===== src/rtl/medidor_linea_pkg.sv =====
// rtl/medidor_linea_pkg.sv - shared types and constants for the line-mark period meter
package medidor_linea_pkg;

  typedef enum logic [1:0] {
    INACTIVO = 2'd0,
    MIDIENDO = 2'd1,
    DETENIDO = 2'd2
  } estado_t;

  localparam int PROM_N    = 4;
  localparam int PROM_LOG2 = 2;

  localparam logic [15:0] MARCAS_MAX = 16'hFFFF;

  // Adds an 8-bit mark delta to the running total, clamping at all-ones.
  function automatic logic [15:0] suma_sat(input logic [15:0] total, input logic [7:0] delta);
    logic [16:0] s;
    s = {1'b0, total} + {9'd0, delta};
    return s[16] ? MARCAS_MAX : s[15:0];
  endfunction

endpackage


===== src/rtl/promedio_periodo.sv =====
// rtl/promedio_periodo.sv - 4-deep shift register with running sum and registered mean
module promedio_periodo
  import medidor_linea_pkg::*;
#(
  parameter int PERIOD_W = 24
) (
  input  logic                clock,
  input  logic                reset,
  input  logic                push,
  input  logic                clear,
  input  logic                rearm,
  input  logic [PERIOD_W-1:0] sample,
  output logic [PERIOD_W-1:0] promedio,
  output logic                valido
);

  localparam int SUMA_W   = PERIOD_W + PROM_LOG2;
  localparam int CUENTA_W = $clog2(PROM_N + 1);
  localparam logic [CUENTA_W-1:0] LLENO = CUENTA_W'(PROM_N);

  logic [PERIOD_W-1:0] muestras [PROM_N];
  logic [SUMA_W-1:0]   suma;
  logic [CUENTA_W-1:0] cuenta;

  // rearm only restarts the sample count: stale entries age out of the window
  // as new samples arrive, so the sum stays exact and the mean can hold.
  always_ff @(posedge clock or negedge reset) begin
    if (!reset) begin
      for (int i = 0; i < PROM_N; i++) muestras[i] <= '0;
      suma     <= '0;
      cuenta   <= '0;
      promedio <= '0;
      valido   <= 1'b0;
    end else if (clear) begin
      for (int i = 0; i < PROM_N; i++) muestras[i] <= '0;
      suma     <= '0;
      cuenta   <= '0;
      promedio <= '0;
      valido   <= 1'b0;
    end else begin
      if (push) begin
        muestras[0] <= sample;
        for (int i = 1; i < PROM_N; i++) muestras[i] <= muestras[i-1];
        suma <= suma + SUMA_W'(sample) - SUMA_W'(muestras[PROM_N-1]);
        if (cuenta != LLENO) cuenta <= cuenta + CUENTA_W'(1);
      end
      promedio <= PERIOD_W'(suma >> PROM_LOG2);
      valido   <= (cuenta == LLENO);
      if (rearm) begin
        cuenta <= '0;
        valido <= 1'b0;
      end
    end
  end

endmodule


===== src/rtl/medidor_periodo_linea.sv =====
// rtl/medidor_periodo_linea.sv - line-mark interval, average, odometry total, stall and arrival flags
module medidor_periodo_linea
  import medidor_linea_pkg::*;
#(
  parameter int PERIOD_W     = 24,
  parameter int STALL_CYCLES = 25000000
) (
  input  logic                clock,
  input  logic                reset,
  input  logic [7:0]          conteo,
  input  logic [7:0]          objetivo,
  input  logic                limpiar,
  output logic [PERIOD_W-1:0] periodo,
  output logic [PERIOD_W-1:0] periodo_prom,
  output logic                valido,
  output logic                detenido,
  output logic [15:0]         marcas,
  output logic                llegada
);

  localparam logic [PERIOD_W-1:0] CNT_MAX   = '1;
  localparam logic [PERIOD_W-1:0] CNT_UNO   = PERIOD_W'(1);
  localparam logic [PERIOD_W-1:0] STALL_VAL = PERIOD_W'(STALL_CYCLES);

  estado_t             estado;
  logic [7:0]          prev;
  logic [7:0]          delta;
  logic [PERIOD_W-1:0] cnt;
  logic                evento;
  logic                publicar;
  logic                atasco;

  // Modular difference so a wrap such as 255 -> 1 still counts 2 marks.
  assign evento   = (conteo != prev) && (conteo != 8'd0);
  assign delta    = conteo - prev;
  assign publicar = evento && (estado == MIDIENDO) && !limpiar;
  assign atasco   = !evento && (estado == MIDIENDO) && (cnt == STALL_VAL) && !limpiar;

  always_ff @(posedge clock or negedge reset) begin
    if (!reset) begin
      estado   <= INACTIVO;
      prev     <= 8'd0;
      cnt      <= '0;
      periodo  <= '0;
      detenido <= 1'b0;
      marcas   <= 16'd0;
      llegada  <= 1'b0;
    end else if (limpiar) begin
      estado   <= INACTIVO;
      prev     <= conteo;
      cnt      <= '0;
      periodo  <= '0;
      detenido <= 1'b0;
      marcas   <= 16'd0;
      llegada  <= 1'b0;
    end else begin
      cnt     <= (cnt == CNT_MAX) ? cnt : cnt + CNT_UNO;
      llegada <= llegada | ((objetivo != 8'd0) && (marcas >= {8'd0, objetivo}));
      if (evento) begin
        prev     <= conteo;
        marcas   <= suma_sat(marcas, delta);
        cnt      <= CNT_UNO;
        detenido <= 1'b0;
        if (estado == MIDIENDO) periodo <= cnt;
        estado   <= MIDIENDO;
      end else begin
        if (conteo == 8'd0) prev <= 8'd0;
        if (atasco) begin
          estado   <= DETENIDO;
          detenido <= 1'b1;
        end
      end
    end
  end

  promedio_periodo #(
    .PERIOD_W(PERIOD_W)
  ) u_promedio (
    .clock   (clock),
    .reset   (reset),
    .push    (publicar),
    .clear   (limpiar),
    .rearm   (atasco),
    .sample  (cnt),
    .promedio(periodo_prom),
    .valido  (valido)
  );

endmodule


===== config.mk =====
export PLATFORM = asap7
export DESIGN_NAME = medidor_periodo_linea
export DESIGN_NICKNAME = d
export VERILOG_FILES = /design/src/rtl/medidor_linea_pkg.sv /design/src/rtl/promedio_periodo.sv /design/src/rtl/medidor_periodo_linea.sv
export SDC_FILE = /design/constraint.sdc
export NUM_CORES = 1
export LEC_CHECK = 0
export ABC_AREA = 1
export BUFFER_PORTS_ARGS = -buffer_cell BUFx2_ASAP7_75t_R
export CORE_ASPECT_RATIO = 1.2
export CORE_MARGIN = 0.75
export CORE_UTILIZATION = 65
export CORNER = TC
export DETAILED_ROUTE_END_ITERATION = 8
export HOLD_SLACK_MARGIN = 3.0
export PLACE_DENSITY = 0.88
export SLEW_MARGIN = 15
export SYNTH_ARGS = -nofsm -noshare
export SYNTH_HDL_FRONTEND = slang
export SYNTH_SLANG_ARGS = --single-unit

===== constraint.sdc =====
# times in ps, capacitances in fF
create_clock -name clock -period 1100 [get_ports clock]
set_clock_uncertainty 15 [all_clocks]
set_input_delay 220 -clock clock [delete_from_list [all_inputs] [get_ports clock]]
set_output_delay 220 -clock clock [all_outputs]
set_load 3 [all_outputs]

==> results.md, run 1 <==
- Nets: about 1,500
- Max VDD drop: 1.76 mV
- Slew Viols, Final: 0
- CP Capture Type: flip-flop
- Post-synth top area share: ~44%
- Root buf cell: BUFx4
- Xor/xnor share of the synthesized area: 6.47%
- RSZ-0062 raised after global routing: false
- Distinct cells, synth: 42
- Max Freq: 1560 MHz
- I/O pins: 86
- Main combinational cell family by area after synthesis: compound AO/OA/AOI/OAI gates
- Layout fillers: 1,301
- # DRC: 0
- Skew-Pair Late Insertion Delay: between 90 and 100 ps
- Clk pin slew, worst setup/hold paths: around 16 ps
- Final cycle utilization of the critical path: about three fifths
- Drt first pass iters: 4
- H-tree depth: 1
- Tot Pwr: 768 µW
- TritonCTS Buffers: 23
- DP Wirelength: around 2400 µm
- Top cells by area, synth: DFFASRHQNx1, AO32x1, INVx1, XOR2x2, OAI21x1
- CP Data Arrival Time: 699 ps
- # rows: 66
- M3 wire len: 1680 µm
- Slowest CP cell: INVx1
- Area share of fa/ha/maj cells after synthesis: around 3.4%
- Die Height: 19.4 µm
- Post-synth top cells: INVx1, DFFASRHQNx1, AO32x1
- Final setup TNS: 0 ps
- M4 WL: between 400 and 500 µm
- Antenna violation net count after detailed routing: 0
- Slew headroom: ~18%
- Initial core utilization: ~65%
- Count leader, synth: INVx1
- Final hold violations: 0
- Area Growth Syn to Fin: 10.1%
- Final Core Density: between 70% and 80%
- CP required: ~1200 ps
- Vias per inst: approximately 7.3
- Clock sink total: ~200
- Layout Cells excl Fill: between 1,500 and 2,000
- Antenna cells: 0
- Synth Instances: about 1,200
- Global-route wire length before repair: about 5000 µm
- Seq/Total Area, Yosys: 43.8%
- Max Cap Viol: 0
- Gpl congestion: approximately 0.61
- Seq cells post-synth: ~200
- Grt ovf: 0
- Tmin final: 639 ps
- Die area: ~320 µm²
- Drt first-iter violations: around 390
- CP max FO: 39
- Biggest area consumer among synthesized cells: DFFASRHQNx1
- Top FF cell, synth: DFFASRHQNx1
- Number of global-route vias before repair: 10,600
- Drt total wl: ~3100 µm
- Pleak: 0.124 µW
- Worst-margin pin slew: ~260 ps
- IO Port Bufs: 85
- Cts repair resizes: 0
- Register area: between 70 and 80 µm²
- Core area: ~270 µm²
- Async SR Flop Fraction: 100%
- Power per cell area: 4010 nW/µm²
- Endpoints failing setup: 0
- Via count: between 10,000 and 15,000
- Post-CTS Setup Inserts: 0
- DR WL/cell: between 1.5 and 2 µm
- Slowest stage delay, CP: approximately 120 ps
- Crit path kind: in2reg
- Synthesized cell area: roughly 170 µm²
- CTS max path bufs: 3
- Worst Setup Start Kind: primary input
- Largest net degree at the start of global routing: approximately 110
- TritonCTS clock tree: built
- Hold-fix buffer count after cts: 0
- Die Wd: between 15 and 20 µm
- Status: complete, no violations
- Multi-input gate area: 81.1 µm²
- Syn avg cell area: between 0.1 and 0.15 µm²
- YS warnings: 1
- Post-synthesis compound-gate area fraction: 20.0%
- Total track usage: between 10% and 20%
- Routed length on M2: about 970 µm
- DR top layer: M5
- Critical path, cell by cell: BUFx2 -> XOR2x1 -> NAND2x1 -> NOR2x1 -> AO21x1 -> NOR2x1 -> INVx1 -> AND2x2 -> INVx1 -> AND3x1
- Simple-gate share of the synthesized area: between 10% and 20%
- Placed insts: roughly 1,600
- Worst hold path class: reg2reg
- Dpl cell area: 186 µm²
- Final cell area excluding filler cells: between 150 and 200 µm²
- Share of cells above drive strength 1: between 20% and 30%
[layout by cell type (no fill, tap or decap), types with 52 or more instances in the layout]
cell type    synthesis  layout
INVx1              213     212
NAND2x1             72      72
BUFx2               73      92
DFFASRHQNx1        201     201
XOR2x2              52      52
OAI21x1             65      65
TIEHIx1              1     201
AND2x2              79      79
AO21x1              62      62
AO32x1              92      92
NOR2x1              78      78
[cell type report]
class,instances,area share (%)
clock inverters,1,0.0381
well taps,132,2.01
flip-flops and latches,201,39.8
clock buffers,35,2.70
multi-input cells,714,42.4
tie cells,201,4.59
repair buffers,90,3.52
inverters,217,4.99
[cell families after synthesis]
group / count (synthesis)
simple gates: 310
other cells: 1
flops: 201
buf+inv: 301
xor+xnor: 70
fa+ha+maj: 30
compound gates: 304
[through the flow]
stage          worst slack (ps)  hold WS (ps)
2_1_floorplan               465          39.1
3_3_place_gp                386          42.9
3_5_place_dp                376          42.8
4_1_cts                     476          40.9
5_1_grt                     453          43.4
6_report                    461          41.1
[report_power, final]
| part | leakage (µW) | switching, µW | internal [µW] |
|---|---|---|---|
| Sequential | 0.0295 | 27.5 | 166 |
| Combinational | 0.0875 | 216 | 198 |
| Clock | 0.00692 | 72.8 | 87.9 |
[path summary, 6_finish.rpt]
path / start / to / slack (ps) / cells past startpoint
min in group asynchronous: reset / llegada / 123 / 1
worst min register to register: u_promedio.muestras[72] / u_promedio.muestras[48] / 41 / 1
max in group asynchronous: reset / u_promedio.muestras[42] / 766 / 2
worst max register to register: prev[2] / u_promedio.cuenta[0] / 528 / 9
worst min-delay path: u_promedio.muestras[72] / u_promedio.muestras[48] / 41 / 1
worst max-delay path: conteo[5] / u_promedio.cuenta[0] / 461 / 10
[sequential cells by signal (all words and copies together), names as in the netlist]
name and flops:
u_promedio.muestras 95, cnt 24, periodo 1, detenido 1
u_promedio.cuenta 3, estado 1, u_promedio.valido 1, prev 8
marcas 16, llegada 1, u_promedio.suma 26, u_promedio.promedio 24
[critical path: cells and delay by family]
kind                   cells  cell delay, ps
XOR/XNOR                   1              36
AND/OR/NAND/NOR            5             233
AO/OA/AOI/OAI              1              40
buffers and inverters      3             162
[metal layers]
layer / global-route usage [%] / vias up
M2: 29.2 / 6391
M4: 1.93 / 94
M7: 0 / -
M6: 0 / 0
M3: 25.8 / 943
M5: 2.14 / 0
M1: - / 4175
No activity file was read; power rests on OpenSTA's default activity.
==> run 2, diff against run 1 <==
- CORE_UTILIZATION: 65 -> 55
- PLACE_DENSITY: 0.88 -> 0.8
- clock period: 1100 -> 550 ps (I/O delays scaled with it)
==> run 2 against run 1 <==
Hold slack got worse by 35 ps. Clock-buffer cell count rose by 4. First-iteration DRC count fell by 1.6%.
==> results.md, run 2 (synthesis gave the netlist of run 1 again) <==
- Status: complete, no violations
- # DRC: 0 (unchanged)
- Largest net degree at the start of global routing: 94 (-17%)
- Hold-fix buffer count after cts: 1 (+1)
- Grt ovf: 0 (unchanged)
- Final setup TNS: 0 ps (unchanged)
- Nets: 1,513 (+1.2%)
- Final hold violations: 0 (unchanged)
- CTS max path bufs: 3 (unchanged)
- Power per cell area: 7990 nW/µm² (+99%)
- Commonest cells after routing, fill and taps aside: INVx1, DFFASRHQNx1, TIEHIx1
- Register share of total power: 25.0% (-0.2 points)
- Layout Cells excl Fill: 1,621 (+1.9%)
- Largest Register: u_promedio.muestras
- RSZ-0062 raised after global routing: false
- CP startpoint: cnt[1]
- Number of global-route vias before repair: 10,700 (+1.0%)
- Slowest stage delay, CP: 81 ps (-38 ps)
- Skew-Pair Late Insertion Delay: 96 ps (about the same)
- Tot Pwr: 1550 µW (+100%)
- CP max FO: 4 (-90%)
- Top Registers: u_promedio.muestras: 95 flops, u_promedio.suma: 26 flops
- M4 WL: 382 µm (-11%)
- R2R Setup Slk: 57 ps (-471 ps)
- DR WL/cell: 1.93 µm (-2.5%)
- Crit path kind: reg2reg
- M3 wire len: 1640 µm (-2.2%)
- Int Power: 921 µW (+100%)
- Clk pin slew, worst setup/hold paths: 15 ps (about the same)
- Drt total wl: 3130 µm (-0.70%)
- RR Endpoint: u_promedio.suma[20]
- I/O pins: 86 (unchanged)
- Gpl congestion: 0.593 (-2.8%)
- Die area: 372 µm² (+17%)
- Drt first pass iters: 4 (unchanged)
- Cts repair resizes: 0 (unchanged)
- Total track usage: 10.3% (-1.8 points)
- Tmin final: around 490 ps
- Die Wd: 17.7 µm (+7.9%)
- DP Wirelength: 2390 µm (+1.3%)
- Vias per inst: 7.04 (-3.5%)
- Area Growth Syn to Fin: 11.5%
- Max VDD drop: 4.80 mV (+170%)
- Endpoints failing setup: 0 (unchanged)
- Placed insts: 1,580 (+1.6%)
- Max Cap Viol: 0 (unchanged)
- Slew Viols, Final: 0 (unchanged)
- Initial core utilization: 56.0% (-9.5 points)
- Drt first-iter violations: 379 (-1.6%)
- Commonest non-fill, non-tap cell in the layout: INVx1
- CP required: 611 ps (-549 ps)
- Clock network power share: 21.6% (+0.7 points)
- # rows: 71 (+7.6%)
- TritonCTS clock tree: built
- Final cycle utilization of the critical path: 89.7%
- Pleak: 0.127 µW (+2.6%)
- R2R Path Start: cnt[1]
- Die Height: 21.0 µm (+8.0%)
- CP Data Arrival Time: 554 ps (-145 ps)
- Sw Share: 40.5% (-0.62 points)
- Clock sink total: 201 (unchanged)
- Core area: 311 µm² (+17%)
- Max Freq: about 2000 MHz
- Global-route wire length before repair: 5130 µm (+0.39%)
- Worst Setup Start Kind: flip-flop
- Worst hold path class: in2async
- Switching Power: 627 µW (+98%)
- Root buf cell: BUFx4
- Worst R2R Path Depth: 14 (+5)
- Max reg flops: 95 (unchanged)
- Crit path capture: u_promedio.suma[20]
- Slew headroom: 28.5% (+11 points)
- Post-CTS Setup Inserts: 0 (unchanged)
- Routed length on M2: 1030 µm (+7.0%)
- Critical path, cell by cell: FAx1 -> INVx1 -> FAx1 -> NAND2x1 -> AO21x1 -> NOR2x1 -> AO21x1 -> NAND3x1 -> NAND2x1 -> AOI21x1 -> INVx1 -> AOI21x1 -> XOR2x2 -> OAI21x1
- TritonCTS Buffers: 24 (+4.3%)
- H-tree depth: 1 (unchanged)
- IO Port Bufs: 85 (unchanged)
- Antenna cells: 0 (unchanged)
- Via count: 11,400 (-1.6%)
- Worst-margin pin slew: 229 ps (-34.6 ps)
- Antenna violation net count after detailed routing: 0 (unchanged)
- Share of cells above drive strength 1: 22.5% (+1.1 points)
- CP Capture Type: flip-flop
- Slowest CP cell: DFFASRHQNx1
- Final Hold Slack: 6.56 ps (-34.6 ps)
- Comb power frac: 53.4% (-0.5 points)
-- run 2: area by class of cell --
cell class,count,area [µm²]
clock buffers,39,5.64
flip-flops and latches,201,76.2
well taps,142,4.14
repair buffers,107,8.43
fillers,1657,117
inverters,217,9.56
tie cells,201,8.79
multi-input cells,714,81.1
-- run 2: worst min path at each step --
stage	startpoint	to	slack, ps	cells past startpoint
6_report	reset	u_promedio.muestras[79]	7	1
5_1_grt	conteo[6]	prev[6]	4	1
4_1_cts	conteo[0]	prev[0]	5	1
3_5_place_dp	u_promedio.muestras[72]	u_promedio.muestras[48]	41	1
3_3_place_gp	u_promedio.muestras[72]	u_promedio.muestras[48]	41	1
2_1_floorplan	u_promedio.muestras[72]	u_promedio.muestras[48]	39	1
-- run 2: metal layers --
layer	GRT usage [%]	vias up	part of all wire (%)
M2	24.0	6322	33
M1	-	4215	-
M3	22.1	794	52
M5	1.72	0	2.2
M4	2.26	81	12
M6	0	0	0
M7	0	-	0
-- run 2: critical path, delay by kind of cell, from the launching register on --
family	cells	cell delay [ps]
xor gates and xnor gates	1	30
adders and majority gates	2	112
buffers and inverters	2	47
and+or+nand+nor	4	75
DFF	1	81
AOI/OAI and AO/OA	5	111
-- run 2: through the flow --
stage,worst slack [ps],instance area [µm²],util [%]
detailed placement,4.94,188,60.6
CTS,57.9,194,62.4
floorplan,24.6,183,-
global route,32.8,194,62.4
global placement,12.4,188,60.6
finish,56.6,194,62.4
-- run 2: power groups by stage --
stage | Combinational, µW | Sequential [µW] | Clock, µW
2_1_floorplan | 742 | 380 | 0
3_3_place_gp | 818 | 393 | 0
3_5_place_dp | 827 | 394 | 0
4_1_cts | 829 | 388 | 336
5_1_grt | 867 | 390 | 351
6_report | 827 | 387 | 334
==> run 3, diff against run 2 <==
- CAP_MARGIN: unset -> 10
- CELL_PAD_IN_SITES_DETAIL_PLACEMENT: unset -> 1
- CELL_PAD_IN_SITES_GLOBAL_PLACEMENT: unset -> 1
- CORE_UTILIZATION: 55 -> 45
- HOLD_SLACK_MARGIN: 3.0 -> 8.0
==> run 3 against run 2 <==
Critical path type unchanged. Final cell count down 0.12%. First-iteration DRC count shrank 7.9%. Clock-buffer cell count fell by 20. Sequential power is essentially flat. Power down 0.82%. Flip-flop and latch count is the same. Hold slack gained 14 ps. Utilization decreased by 12 points. Sequential share of layout area rose by 0.13 points.
==> results.md, run 3 (synthesis gave the netlist of run 1 again) <==
- Status: complete, no violations
- Final cycle utilization of the critical path: 89.7% (about the same)
- RSZ-0062 raised after global routing: false
- Max Freq: 2030 MHz (about the same)
- Number of global-route vias before repair: 10,900 (+2.1%)
- Commonest non-fill, non-tap cell in the layout: INVx1
- Clock sink total: 201 (unchanged)
- Final Core Density: 50.5% (-12 points)
- Die Height: 23.0 µm (+9.8%)
- TritonCTS Buffers: 13 (-46%)
- Tmin final: 493 ps (-0.146 ps)
- Slew Viols, Final: 0 (unchanged)
- CP max FO: 6 (+2)
- Pleak: 0.127 µW (-0.46%)
- Final hold violations: 0 (unchanged)
- Worst-margin pin slew: 235 ps (+5.93 ps)
- Core area: 382 µm² (+23%)
- Area Growth Syn to Fin: 11.1%
- Largest net degree at the start of global routing: 89 (-5.3%)
- Slew headroom: 26.7% (-1.9 points)
- Final Hold Slack: 20.3 ps (+13.7 ps)
- H-tree depth: 1 (unchanged)
- Crit path kind: reg2reg
- Share of cells above drive strength 1: 21.6% (-0.95 points)
- IO Port Bufs: 85 (unchanged)
- I/O pins: 86 (unchanged)
- Root buf cell: BUFx8
- Nets: 1,503 (-0.66%)
- Die Wd: 19.4 µm (+9.7%)
- Power per cell area: 7950 nW/µm² (-0.50%)
- DR WL/cell: 2.12 µm (+10%)
- Endpoints failing setup: 0 (unchanged)
- CP startpoint: prev[1]
- Routed length on M2: 1240 µm (+20%)
- Drt first-iter violations: 349 (-7.9%)
- M4 WL: 260 µm (-32%)
- Post-CTS Setup Inserts: 0 (unchanged)
- CP Capture Type: flip-flop
- # rows: 79 (+11%)
- Total track usage: 9.24% (-1.0 points)
- Antenna cells: 0 (unchanged)
- Clk pin slew, worst setup/hold paths: 17 ps (+2 ps)
- Gpl congestion: 0.552 (-6.9%)
- Worst setup margin: 56.8 ps (+0.147 ps)
- M3 wire len: 1870 µm (+14%)
- R2R Setup Slk: 57 ps (about the same)
- Largest Register: u_promedio.muestras
- Cts repair resizes: 0 (unchanged)
- RR Endpoint: marcas[2]
- Multi-input gate area: 81.1 µm² (unchanged)
- Top Registers: u_promedio.muestras: 95 flops, u_promedio.suma: 26 flops
- R2R Path Start: prev[1]
- Max VDD drop: 2.58 mV (-46%)
- # DRC: 0 (unchanged)
- Via count: 11,300 (-0.73%)
- Drt first pass iters: 4 (unchanged)
- Worst R2R Path Depth: 14 (unchanged)
- Die area: 448 µm² (+20%)
- Worst hold path class: in2reg
- HP Start: conteo[7]
- Antenna violation net count after detailed routing: 0 (unchanged)
- Layout Cells excl Fill: 1,619 (-0.12%)
- TritonCTS clock tree: built
- Hold-fix buffer count after cts: 0 (-1)
- Vias per inst: 7.00 (-0.60%)
- Worst Setup Start Kind: flip-flop
- CP Data Arrival Time: 535 ps (-19 ps)
- Layout fillers: 2,554 (+54%)
- Tot Pwr: 1540 µW (-0.82%)
- Initial core utilization: 45.5% (-11 points)
- CTS max path bufs: 3 (unchanged)
- Drt total wl: 3430 µm (+9.9%)
- DP Wirelength: 2690 µm (+12%)
- Max Cap Viol: 0 (unchanged)
- Skew-Pair Late Insertion Delay: 80 ps (-17 ps)
- Placed insts: 1,599 (+1.2%)
- Register area: 76.2 µm² (unchanged)
- Crit path capture: marcas[2]
- Grt ovf: 0 (unchanged)
- Global-route wire length before repair: 5500 µm (+7.2%)
- Max reg flops: 95 (unchanged)
- Commonest cells after routing, fill and taps aside: INVx1, DFFASRHQNx1, TIEHIx1
- Dpl ws: -2.63 ps (-7.57 ps)
- CP required: 592 ps (-19 ps)
-- run 3: changes by cell type in the layout (fill, tap and decap cells not counted), sizes merged --
cell and change:
INV +1, BUF -19
-- run 3: stage by stage --
| stage | cell area [µm²] | setup TNS [ps] |
|---|---|---|
| floorplan | 183 | 0 |
| global placement | 189 | 0 |
| detailed placement | 189 | -7.17 |
| CTS | 193 | 0 |
| global route | 193 | 0 |
| finish | 193 | 0 |
-- run 3: layout make-up --
type / instances / area share (%)
Clock inverter: 1 / 0.0528
Inverter: 217 / 4.95
Timing Repair Buffer: 108 / 4.39
Tap cell: 158 / 2.38
Multi-Input combinational cell: 714 / 42.0
Clock buffer: 19 / 2.26
Sequential cell: 201 / 39.4
Tie cell: 201 / 4.55
-- run 3: worst min path at each step --
stage	end	slack [ps]	cells after the start
after CTS	prev[7]	16	1
after global routing	prev[7]	17	1
after detailed placement	u_promedio.muestras[48]	42	1
after floorplan	u_promedio.muestras[48]	39	1
final	prev[7]	20	1
after global placement	u_promedio.muestras[48]	41	1
-- run 3: worst max-delay path, stage by stage (launching register included) --
cell         delay [ps]
DFFASRHQNx1          72
INVx1                24
FAx1                 52
INVx1                20
FAx1                 33
FAx1                 39
FAx1                 33
INVx1                23
OAI21x1              18
AOI21x1              15
OAI21x1              32
AND2x2               41
NAND2x1              16
AO21x1               27
OAI21x1               9
-- run 3: layer usage --
metal  GRT usage [%]  up-vias  part of all wire (%)
M3              21.0      477                    54
M4              1.55       55                   7.6
M2              20.8     6608                    36
M6                 0        0                     0
M5              1.31        2                   1.8
M1                 -     4187                     -
M7                 0        -                     0
-- run 3: power breakdown --
group / internal [µW] / leakage [µW] / switching, µW
combinational: 400 / 0.0904 / 435
sequential: 332 / 0.0295 / 55.7
clock: 164 / 0.00671 / 149
total: 896 / 0.127 / 639
